===== src/rtl/uart_arb_pkg.sv =====
// Shared types and helpers for the UART transmit arbiter.
package uart_arb_pkg;

  localparam int unsigned DEF_NUM_REQ     = 4;
  localparam int unsigned DEF_DATA_W      = 9;
  localparam int unsigned DEF_WDOG_CYCLES = 16;

  typedef enum logic [1:0] {
    ST_IDLE      = 2'd0,
    ST_WAIT_BUSY = 2'd1,
    ST_WAIT_DONE = 2'd2
  } arb_state_e;

  // Bits needed to index v items; never returns less than 1.
  function automatic int unsigned arb_clog2(input int unsigned v);
    int unsigned w;
    w = 0;
    for (int unsigned i = 0; i < 32; i++) begin
      if ((64'd1 << i) < 64'(v)) w = i + 1;
    end
    return (w == 0) ? 1 : w;
  endfunction

endpackage


===== src/rtl/uart_tx_arbiter_rr_pick.sv =====
// Combinational round-robin picker: first set request at or above ptr, wrapping.
module rr_pick
  import uart_arb_pkg::*;
#(
  parameter int unsigned NUM_REQ = DEF_NUM_REQ,
  parameter int unsigned IDX_W   = arb_clog2(NUM_REQ)
) (
  input  logic [NUM_REQ-1:0] req,
  input  logic [IDX_W-1:0]   ptr,
  output logic [NUM_REQ-1:0] gnt_oh_c,
  output logic [IDX_W-1:0]   idx_c,
  output logic               valid_c
);

  logic [IDX_W:0]   sum;
  logic [IDX_W-1:0] cand;

  // Walk candidates ptr, ptr+1, ... modulo NUM_REQ and keep the first hit.
  always_comb begin
    gnt_oh_c = '0;
    idx_c    = '0;
    valid_c  = 1'b0;
    sum      = '0;
    cand     = '0;
    for (int unsigned i = 0; i < NUM_REQ; i++) begin
      sum = (IDX_W+1)'(ptr) + (IDX_W+1)'(i);
      if (sum >= (IDX_W+1)'(NUM_REQ)) sum = sum - (IDX_W+1)'(NUM_REQ);
      cand = IDX_W'(sum);
      if (!valid_c && req[cand]) begin
        valid_c        = 1'b1;
        idx_c          = cand;
        gnt_oh_c[cand] = 1'b1;
      end
    end
  end

endmodule


===== src/rtl/uart_tx_arbiter.sv =====
// Round-robin arbiter sharing one UART transmitter among NUM_REQ clients.
// Optional busy-rise watchdog: define UART_ARB_WDOG_EN.
module uart_tx_arbiter
  import uart_arb_pkg::*;
#(
  parameter int unsigned NUM_REQ     = DEF_NUM_REQ,
  parameter int unsigned DATA_W      = DEF_DATA_W,
  parameter int unsigned WDOG_CYCLES = DEF_WDOG_CYCLES,
  localparam int unsigned IDX_W      = arb_clog2(NUM_REQ)
) (
  input  logic                      clk,
  input  logic                      rst_n,
  input  logic [NUM_REQ-1:0]        req,
  input  logic [NUM_REQ*DATA_W-1:0] req_data,
  output logic [NUM_REQ-1:0]        gnt,
  output logic [DATA_W-1:0]         uart_txd_data,
  output logic                      uart_txd_start,
  input  logic                      uart_busy,
  output logic [IDX_W-1:0]          gnt_id,
  output logic                      err_timeout
);

  arb_state_e          state_q, state_d;
  logic [IDX_W-1:0]    ptr_q, ptr_d;
  logic [NUM_REQ-1:0]  gnt_q, gnt_d;
  logic                start_q, start_d;
  logic [DATA_W-1:0]   data_q, data_d;
  logic [IDX_W-1:0]    gnt_id_q, gnt_id_d;

  logic [NUM_REQ-1:0]  pick_oh;
  logic [IDX_W-1:0]    pick_idx;
  logic                pick_valid;

`ifdef UART_ARB_WDOG_EN
  localparam int unsigned WDOG_W = arb_clog2(WDOG_CYCLES + 1);
  logic [WDOG_W-1:0]   wdog_q, wdog_d;
  logic                err_q, err_d;
`else
  // Watchdog depth is irrelevant when the watchdog is not built in.
  if (WDOG_CYCLES == 0) begin : g_wdog_unused
  end
`endif

  rr_pick #(
    .NUM_REQ (NUM_REQ),
    .IDX_W   (IDX_W)
  ) u_rr_pick (
    .req      (req),
    .ptr      (ptr_q),
    .gnt_oh_c (pick_oh),
    .idx_c    (pick_idx),
    .valid_c  (pick_valid)
  );

  // Next-state and output decode; grants only from IDLE with the transmitter free.
  always_comb begin
    state_d  = state_q;
    ptr_d    = ptr_q;
    gnt_d    = '0;
    start_d  = 1'b0;
    data_d   = data_q;
    gnt_id_d = gnt_id_q;
`ifdef UART_ARB_WDOG_EN
    wdog_d   = wdog_q;
    err_d    = err_q;
`endif
    unique case (state_q)
      ST_IDLE: begin
        if (pick_valid && !uart_busy) begin
          gnt_d    = pick_oh;
          start_d  = 1'b1;
          data_d   = req_data[32'(pick_idx)*DATA_W +: DATA_W];
          gnt_id_d = pick_idx;
          ptr_d    = (pick_idx == IDX_W'(NUM_REQ - 1)) ? '0 : pick_idx + IDX_W'(1);
          state_d  = ST_WAIT_BUSY;
`ifdef UART_ARB_WDOG_EN
          wdog_d   = '0;
`endif
        end
      end
      ST_WAIT_BUSY: begin
        if (uart_busy) begin
          state_d = ST_WAIT_DONE;
        end
`ifdef UART_ARB_WDOG_EN
        else if (wdog_q == WDOG_W'(WDOG_CYCLES - 1)) begin
          err_d   = 1'b1;
          state_d = ST_IDLE;
        end else begin
          wdog_d = wdog_q + WDOG_W'(1);
        end
`endif
      end
      ST_WAIT_DONE: begin
        if (!uart_busy) state_d = ST_IDLE;
      end
      default: state_d = ST_IDLE;
    endcase
  end

  // State and output registers.
  always_ff @(posedge clk or negedge rst_n) begin
    if (!rst_n) begin
      state_q  <= ST_IDLE;
      ptr_q    <= '0;
      gnt_q    <= '0;
      start_q  <= 1'b0;
      data_q   <= '0;
      gnt_id_q <= '0;
    end else begin
      state_q  <= state_d;
      ptr_q    <= ptr_d;
      gnt_q    <= gnt_d;
      start_q  <= start_d;
      data_q   <= data_d;
      gnt_id_q <= gnt_id_d;
    end
  end

`ifdef UART_ARB_WDOG_EN
  // Watchdog counter and sticky timeout flag.
  always_ff @(posedge clk or negedge rst_n) begin
    if (!rst_n) begin
      wdog_q <= '0;
      err_q  <= 1'b0;
    end else begin
      wdog_q <= wdog_d;
      err_q  <= err_d;
    end
  end

  assign err_timeout = err_q;
`else
  assign err_timeout = 1'b0;
`endif

  assign gnt            = gnt_q;
  assign uart_txd_start = start_q;
  assign uart_txd_data  = data_q;
  assign gnt_id         = gnt_id_q;

endmodule

===== config.mk =====
export PLATFORM = ihp-sg13g2
export DESIGN_NAME = uart_tx_arbiter
export DESIGN_NICKNAME = d
export VERILOG_FILES = /design/src/rtl/uart_arb_pkg.sv /design/src/rtl/uart_tx_arbiter_rr_pick.sv /design/src/rtl/uart_tx_arbiter.sv
export SDC_FILE = /design/constraint.sdc
export NUM_CORES = 1
export LEC_CHECK = 0
export ABC_AREA = 1
export CAP_MARGIN = 20
export CORE_MARGIN = 25
export CORE_UTILIZATION = 45
export DETAILED_ROUTE_END_ITERATION = 10
export DONT_BUFFER_PORTS = 1
export GPL_TIMING_DRIVEN = 1
export PLACE_DENSITY = 0.69
export SYNTH_ARGS = -nofsm -noshare
export SYNTH_HDL_FRONTEND = slang
export SYNTH_HIERARCHICAL = 1
export SYNTH_SLANG_ARGS = --single-unit

===== constraint.sdc =====
create_clock -name clk -period 1.3 [get_ports clk]
set_input_delay 0.195 -clock clk [delete_from_list [all_inputs] [get_ports clk]]
set_output_delay 0.195 -clock clk [all_outputs]
set_load 0.005 [all_outputs]

==> results of run 1 <==
==> what timing repair did <==
action / CTS / global route
setup endpoints to repair: 13 / 18
resized for setup: 24 / 32
hold buffers: 0 / 0
setup buffers: 30 / 7
pin swaps: 19 / 16
==> cell usage after synthesis <==
library cell  count  area, µm²
a21oi_1           3       27.2
a22oi_1           1       10.8
buf_1             1       7.26
buf_16            2       90.7
buf_2             3       27.2
buf_4             2       29.0
buf_8             3       70.8
dfrbpq_1         20        980
inv_1            30        163
inv_2             2       14.5
inv_4             1       10.9
nand2_1          99        719
nand2_2           6       65.3
nand2b_1         10       90.7
nand3_1          19        172
nand4_1           1       10.9
nor2_1           16        116
nor2_2            1       10.9
nor2b_1          15        136
nor3_1            1       9.07
nor3_2            1       16.3
o21ai_1           7       63.5
tielo             1       7.26
xnor2_1           1       14.5
xor2_1            1       14.5
==> worst max-delay path: stages, from the launching register on <==
cell and delay, ns:
dfrbpq_2 0.24, buf_2 0.11, inv_4 0.03, nand2_1 0.04, nand2_2 0.05, nand2_1 0.05
nand2_2 0.08, inv_2 0.06, nand2_2 0.06, buf_1 0.08, buf_1 0.07, buf_1 0.07
buf_1 0.07, buf_1 0.06, buf_1 0.06, buf_2 0.07, nor2_2 0.05, a21oi_1 0.03
nand2_1 0.04, nor2b_2 0.09
==> kinds of logic after synthesis <==
logic type / after synthesis / synth area share, %
XOR/XNOR: 2 / 1.01
AO/OA/AOI/OAI: 11 / 3.53
AND/OR/NAND/NOR: 169 / 46.8
flip-flops: 20 / 34.0
other: 1 / 0.252
buffers and inverters: 44 / 14.4
==> state kept, by name, indices dropped and copies added (netlist names) <==
register        flops
ptr_q               2
uart_txd_data       9
state_q             2
gnt                 4
uart_txd_start      1
gnt_id              2
==> metrics by stage <==
step	area, µm²	TNS, ns	hold slack [ns]	setup WS (ns)
global route	3680	-5.17	0.0484	-0.348
global placement	3100	-1.36	0.256	-0.154
CTS	3500	-1.48	0.0566	-0.154
finish	3680	-2.86	0.0618	-0.232
floorplan	2890	-0.155	0.254	-0.0173
detailed placement	3100	-1.62	0.259	-0.182
==> cell type report <==
cell class,count,share of cell area [%]
Clock buffer,8,2.57
Inverter,33,5.67
Multi-Input combinational cell,182,43.1
Tie cell,1,0.197
Sequential cell,20,26.7
Timing Repair Buffer,81,21.7
==> path summary, 6_finish.rpt <==
path	cells past startpoint	slack, ns	endpoint	start
worst max-delay path	19	-0.23	gnt[2]	ptr_q[0]
worst min-delay path	1	0.06	state_q[0]	uart_busy
worst max register to register	19	-0.23	gnt[2]	ptr_q[0]
worst min register to register	1	0.29	state_q[0]	state_q[1]
max in group asynchronous	0	1.17	uart_txd_data[6]	rst_n
min in group asynchronous	0	0.10	ptr_q[0]	rst_n
==> layer usage <==
metal   vias to the layer above  global-route usage [%]  part of all wire (%)
Metal5                        -                       0                     0
Metal1                      912                       -                     -
Metal4                        0                       0                   4.1
Metal2                      702                    14.8                    56
Metal3                       54                    7.74                    40
==> metrics.txt, run 1 <==
status complete, but fails checks; violated checks setup timing; Metal3 WL 2.77 mm; Syn Nets 290; final setup violation count 17; pin count of the biggest net entering global routing 21; CP Launch Type flip-flop; sequential-to-total area share from yosys stat 34.0%; Data required, critical path 1.38 ns; most common cell after layout, fill and taps aside nand2_1; clock tree sinks 20; nets@finish 367; CP endpoint kind flip-flop; Num CTS Buffers 5; DRC Markers 0; #FFs+latches synth 20; Syn Std Cell Area 2880 µm²; initial antenna violation count 0; CTS tree done; CP Class flip-flop to flip-flop; vias per cell 5.13; multi-input logic area 1590 µm²; first-pass GRT wire length 10.3 mm; Starting Density 48.1%; crit path time final 1.53 ns; yosys warns 4; Vias 1,668; max-fanout violation count 0; Metal4 Routed Length 284 µm; Slew @ Worst Pin 0.202 ns; tap cells 0; Finished Layout Cells 325; DIE HEIGHT 130 µm; H-tree depth 2; Min-Delay Path Class input pin to flip-flop; max_cap viols 0; CTS root buf buf_4; Final Util 61.4%; GRT overflow 0; mean post-synth cell area 11.7 µm²; most frequent cells in the layout 83 x nand2_1, 60 x buf_1, 27 x inv_1; PortBufs 0; P&R area growth vs syn 27.8%; die area 16,900 µm²; GPL Wtd Cong 0.525; iteration count of the initial detailed-routing pass 4; Max Freq 653 MHz; worst setup margin -0.232 ns; CP max FO 6; storage element area 983 µm²; Antenna Cells 0; total track usage 5.43%; Final period util 118%; Core Region 5990 µm²; vias in the first global route 1,540; max_slew headroom 92.0%; die width 130 µm; worst-skew pair later-pin latency 0.19 ns; num rows 20; RSZ-0062 raised after global routing true; IO Pins 60; DRT iter0 DRCs 135; Detailed Place HPWL 5.26 mm; WL per Instance 21.2 µm; FILL cells 349; clk_skew 0.00237 ns; Worst Path Arrival 1.61 ns; clock slew at reported path FFs 0.04 ns; Final Hold Vio Count 0; CTS max path bufs 2; WL final 6.88 mm; Metal2 Routed Length 3.83 mm; Cells after Synth 247; max-slew violations 0; Distinct cells, synth 25; layout cell share with drive strength beyond 1 23.1%; Placed Instances 285; antenna-violating nets left 0
Power of run 1 is left out: the tool's default activity adds up to more than one toggle a clock period on the data nets, which glitch-free logic cannot reach.
==> inputs of run 2 (changes only) <==
ABC_AREA = default   (was 1)
PLACE_DENSITY = 0.7   (was 0.69)
==> run 2 against run 1 <==
The flow now finishes without violations. Worst hold slack better by 0.026 ns. Final cell count shrank 68%. Global-route usage fell by 0.95 points. Synthesized cell count down 62%. Clock skew up 0.0069 ns. Die area shrank 17%. Critical path depth is 13 lower. Critical endpoint is now uart_txd_data[3]. Highest routed layer unchanged.
==> metrics.txt, run 2 <==
CP Launch Type flip-flop; RSZ-0062 raised after global routing true; static leakage 149 nW; most instantiated library cell after synthesis dfrbpq_1; Worst VDD drop 6.06 mV; Largest stage delay, worst path 0.26 ns (+0.02 ns); Cells after Synth 93 (-62%); CTS root buf buf_2; initial antenna violation count 0 (unchanged); most frequent cells in the layout 20 x dfrbpq_1, 9 x mux4_1, 8 x mux2_2, 8 x buf_2, 7 x buf_1; clock slew at reported path FFs 0.06 ns (+0.02 ns); iteration count of the initial detailed-routing pass 4 (unchanged); CP Class flip-flop to flip-flop; synth cell count leaders 20 x dfrbpq_1, 9 x mux4_1, 8 x mux2_2; antenna-violating nets left 0 (unchanged); sequential-to-total area share from yosys stat 47.0% (+13 points); Worst Path Arrival 1.34 ns (-0.27 ns); yosys warns 4 (unchanged); CP endpoint kind flip-flop; H-tree depth 2 (unchanged); biggest area consumer among synthesized cells dfrbpq_1; Post-CTS Hold Buffers 0 (unchanged); first-pass GRT wire length 6.39 mm (-38%); Final Util 49.5% (-12 points); die width 118 µm (-9.2%); Syn Std Cell Area 2080 µm² (-28%); max-slew violations 0 (unchanged); Syn Nets 136 (-53%); vias per cell 7.11 (+38%); max-fanout violation count 0 (unchanged); Min-Delay Path Class input pin to asynchronous set/reset pin; Flop pwr share 58.7%; Final Hold Vio Count 0 (unchanged); pin count of the biggest net entering global routing 21 (unchanged); Power Dens Cells 1000 nW/µm²; Starting Density 48.3% (+0.22 points); Post-Place Worst Slack 0.0603 ns (+0.243 ns); Antenna Cells 0 (unchanged); status finished clean; tap cells 0 (unchanged); Detailed Place HPWL 3.62 mm (-31%); GRT overflow 0 (unchanged); final setup violation count 0 (-17); share of the synthesized area in the top cell type 47.0% (+13 points); PortBufs 0 (unchanged); CP max FO 6 (unchanged); Num CTS Buffers 5 (unchanged); clock power share 9.3%; nets@finish 148 (-60%); Crit-path slowest cell mux4_1; FILL cells 238 (-32%); #FFs+latches synth 20 (unchanged); CTS tree done; clock tree sinks 20 (unchanged); clk_skew 0.00931 ns (+0.00693 ns); Switch Pwr 479 µW; Internal 1.66 mW; Data required, critical path 1.38 ns (about the same); max_cap viols 0 (unchanged); vias in the first global route 776 (-50%); Slew @ Worst Pin 0.180 ns (-0.0221 ns); combinational share of power 32.0%; Total Neg Setup Slack 0 ns (+2.86 ns); most common cell after layout, fill and taps aside dfrbpq_1; IO Pins 60 (unchanged); DRC Markers 0 (unchanged); die area 13,900 µm² (-17%); Area contributors post-synth dfrbpq_1 47%, mux4_1 16%, mux2_2 7.7%; crit path time final 1.26 ns (-0.272 ns); worst-skew pair later-pin latency 0.19 ns (about the same); DRT iter0 DRCs 95 (-30%); num rows 17 (-15%); Setup Buffers After CTS 0 (-100%); layout cell share with drive strength beyond 1 18.4% (-4.6 points); Largest register FFs 9 (unchanged); cell breakdown of the critical path nand2b_1, o21ai_1, a221oi_1, buf_2, mux4_1, mux2_2; predominant post-synthesis flop cell dfrbpq_1; DIE HEIGHT 118 µm (-9.2%); max_slew headroom 92.8% (+0.88 points); Metal2 Routed Length 2.46 mm (-36%); Pwr Total 2.14 mW; Metal3 WL 1.91 mm (-31%); CTS max path bufs 2 (unchanged); Vias 732 (-56%); WL per Instance 43.0 µm (+100%); Final period util 97.0% (-21 points); mean post-synth cell area 22.4 µm² (+92%); total track usage 4.48% (-0.95 points); GPL Wtd Cong 0.564 (+7.5%); WL final 4.43 mm (-36%); Core Region 4320 µm² (-28%); Max Freq 793 MHz (+22%); Metal4 Routed Length 56 µm (-80%); worst setup margin 0.0394 ns (+0.272 ns); cts repair resizes 0 (-100%); Sw Ratio 22.3%; P&R area growth vs syn 2.52%; Distinct cells, synth 25 (unchanged)
[run 2: changes by cell type in the layout (fill, tap and decap cells not counted), moves of 7 or more]
cell      delta
buf_1       -53
buf_4        -8
buf_8       -10
inv_1       -22
mux2_2       +8
mux4_1       +9
nand2_1     -82
nand2_2     -22
nand2b_1     -7
nand3_1     -19
nor2_2       -7
nor2b_2      -7
[run 2: kinds of logic (layout without fill, tap and decap cells)]
family                    Yosys count  in the layout  synth area share (%)
AOI/OAI and AO/OA                  13             13                  6.88
xor gates and xnor gates            2              2                  1.39
muxes                              22             22                  28.5
and+or+nand+nor                    23             23                  10.0
DFF                                20             20                  47.0
buffers and inverters              12             22                  5.92
other                               1              1                 0.348
[run 2: final timing paths]
check,start,to,cells after the start,slack [ns]
worst max-delay path,ptr_q[0],uart_txd_data[3],6,0.04
worst min-delay path,rst_n,uart_txd_data[4],0,0.09
worst max register to register,ptr_q[0],uart_txd_data[3],6,0.04
worst min register to register,state_q[0],state_q[0],2,0.33
max in group asynchronous,rst_n,gnt_id[1],0,1.17
min in group clk,uart_busy,state_q[1],1,0.09
[run 2: metrics by stage]
| stage | area, µm² | cells | hold WS, ns |
|---|---|---|---|
| after floorplan | 2080 | 93 | 0.282 |
| final | 2140 | 103 | 0.0882 |
| after CTS | 2100 | 99 | 0.0795 |
| after global placement | 2060 | 94 | 0.286 |
| after global routing | 2140 | 103 | 0.0611 |
| after detailed placement | 2060 | 94 | 0.285 |
[run 2: power groups by stage]
stage / sequential [mW] / combinational, mW / clock [mW]
floorplan: 1.22 / 0.644 / 0
global placement: 1.28 / 0.655 / 0
detailed placement: 1.28 / 0.675 / 0
CTS: 1.27 / 0.672 / 0.207
global route: 1.29 / 0.737 / 0.231
finish: 1.26 / 0.686 / 0.199
[run 2: metal layers]
layer   share of wire, %  GRT usage (%)  vias to the layer above
Metal4               1.3              0                        0
Metal3                43           7.04                       18
Metal2                56           11.4                      333
Metal1                 -              -                      381
Metal5                 0              0                        -
[run 2: worst max-delay path: cells and delay by family (launching register included)]
kind	cells	cell delay (ns)
AO/OA/AOI/OAI	2	0.23
buffers and inverters	1	0.20
AND/OR/NAND/NOR	1	0.10
multiplexers	2	0.39
flip-flops	1	0.23
[run 2: layout make-up]
type	instances	area [µm²]	share of cell area, %
tie cells	1	7.26	0.340
multi-input cells	60	974	45.6
flip-flops and latches	20	980	45.8
inverters	6	38.1	1.78
repair buffers	11	92.5	4.33
clock buffers	5	45.4	2.12
No activity file was read; power rests on OpenSTA's default activity.
==> inputs of run 3 (changes only) <==
CORE_UTILIZATION = 40   (was 45)
CTS_CLUSTER_DIAMETER = 120   (was default)
PLACE_DENSITY = 0.64   (was 0.7)
==> run 3 against run 2 <==
Non-clock buffer count down 1. Via count rose by 0.96%. Routed wire length is 1.0% higher. Final cell count fell by 0.97%. Sequential power about the same. Worst hold slack gained 0.0048 ns. Global-route usage down 0.38 points. Flip-flop and latch count is the same. Count of clock-buffer cells in the layout unchanged. Worst setup slack gained 0.040 ns. Power increased by 4.2%. Critical path type unchanged. Largest power group unchanged. Highest routed layer unchanged.
==> metrics.txt, run 3 (same netlist as run 2, synthesis figures left out) <==
Internal 1.75 mW (+4.9%); combinational share of power 31.2% (-0.8 points); Final Hold Vio Count 0 (unchanged); clock slew at reported path FFs 0.04 ns (-0.02 ns); Post-CTS Hold Buffers 0 (unchanged); Metal3 WL 1.94 mm (+1.7%); max-fanout violation count 0 (unchanged); DIE HEIGHT 122 µm (+3.5%); Total Neg Setup Slack 0 ns (unchanged); CP Class flip-flop to flip-flop; Power Dens Cells 1030 nW/µm² (+3.0%); clk_skew 0.00470 ns (-0.00461 ns); Worst Path Arrival 1.29 ns (-0.05 ns); Largest register FFs 9 (unchanged); crit path time final 1.22 ns (-0.0398 ns); Min-Delay Path Class input pin to flip-flop; CP Launch Type flip-flop; Starting Density 42.8% (-5.4 points); num rows 18 (+1); DRT iter0 DRCs 143 (+51%); H-tree depth 2 (unchanged); GPL Wtd Cong 0.610 (+8.1%); CTS root buf buf_4; initial antenna violation count 0 (unchanged); GRT overflow 0 (unchanged); Metal2 Routed Length 2.47 mm (+0.16%); Placed Instances 95 (+1.1%); most frequent cells in the layout 19 x dfrbpq_1, 9 x mux4_1, 8 x mux2_2, 8 x buf_1, 7 x buf_4; first-pass GRT wire length 6.19 mm (-3.1%); WL final 4.48 mm (+1.0%); Worst VDD drop 10.4 mV (+71%); die width 122 µm (+3.5%); max-slew violations 0 (unchanged); Vias 739 (+0.96%); Core Region 4870 µm² (+13%); nets@finish 147 (-0.68%); clock power share 12.1% (+2.8 points); Finished Layout Cells 102 (-0.97%); final setup violation count 0 (unchanged); antenna-violating nets left 0 (unchanged); Num CTS Buffers 5 (unchanged); IO Pins 60 (unchanged); static leakage 180 nW (+21%); CP max FO 6 (unchanged); layout cell share with drive strength beyond 1 17.6% (-0.80 points); CP endpoint kind flip-flop; max_slew headroom 92.9% (about the same); CTS max path bufs 2 (unchanged); most common cell after layout, fill and taps aside dfrbpq_1; PortBufs 0 (unchanged); pin count of the biggest net entering global routing 21 (unchanged); iteration count of the initial detailed-routing pass 4 (unchanged); die area 14,900 µm² (+7.1%); P&R area growth vs syn 3.66%; max_cap viols 0 (unchanged); vias in the first global route 770 (-0.77%); RSZ-0062 raised after global routing true; Detailed Place HPWL 3.78 mm (+4.4%); Sw Ratio 21.8% (-0.55 points); DRC Markers 0 (unchanged); worst-skew pair later-pin latency 0.19 ns (about the same); CTS tree done; vias per cell 7.25 (+1.9%); Slew @ Worst Pin 0.179 ns (-0.000366 ns); R2R setup slack 0.08 ns (+0.04 ns); Metal4 Routed Length 64 µm (+14%); total track usage 4.10% (-0.38 points); Max Freq 819 MHz (+3.3%); Antenna Cells 0 (unchanged); Data required, critical path 1.37 ns (about the same); WL per Instance 43.9 µm (+2.0%); tap cells 0 (unchanged); Flop pwr share 56.7% (-2.0 points); Switch Pwr 487 µW (+1.6%); status finished clean; Final period util 93.9% (-3.1 points); clock tree sinks 20 (unchanged); Final Util 44.4% (-5.1 points)
-- run 3: power by group through the flow --
stage               combinational [mW]  clock (mW)  sequential (mW)
floorplan                        0.644           0             1.22
global placement                 0.657           0             1.28
detailed placement               0.676           0             1.28
CTS                              0.673       0.278             1.28
global route                     0.755       0.306             1.30
finish                           0.696       0.270             1.27
-- run 3: stage by stage --
stage                     instance area (µm²)  setup WS (ns)  power [mW]  hold slack, ns
after global routing                     2160        -0.0312        2.36          0.0785
after detailed placement                 2060         0.0362        1.96           0.291
after CTS                                2130         0.0288        2.23          0.0893
after global placement                   2060          0.102        1.94           0.286
final                                    2160         0.0792        2.23          0.0929
after floorplan                          2080         0.0892        1.86           0.282
-- run 3: final cells by class --
class	count	area, µm²
clock buffers	5	72.6
repair buffers	10	87.1
multi-input cells	60	974
tie cells	1	7.26
flip-flops and latches	20	982
inverters	6	38.1
fillers	287	2710
-- run 3: layer usage --
metal,track usage (%),up-vias,part of all wire [%]
Metal1,-,380,-
Metal2,10.5,342,55
Metal3,6.42,17,43
Metal4,0,0,1.4
Metal5,0,-,0
-- run 3: what timing repair did --
action                                  CTS  global route
resized for setup                         0             3
setup buffers                             0             2
endpoints found under the setup margin    0             9
-- run 3: path summary, 6_finish.rpt --
| path | from | endpoint | cells past startpoint |
|---|---|---|---|
| max in group asynchronous | rst_n | uart_txd_data[3] | 0 |
| min in group asynchronous | rst_n | state_q[1] | 0 |
| hold / removal | uart_busy | state_q[1] | 1 |
| setup / recovery | ptr_q[0] | uart_txd_data[4] | 6 |
| hold reg to reg | state_q[0] | state_q[0] | 2 |
| setup reg to reg | ptr_q[0] | uart_txd_data[4] | 6 |
-- run 3: critical path, stage by stage (launching register included) --
cell and delay, ns:
dfrbpq_2 0.20, nand2b_1 0.09, o21ai_1 0.06, a221oi_1 0.19, buf_4 0.19, mux4_1 0.23, mux2_2 0.13
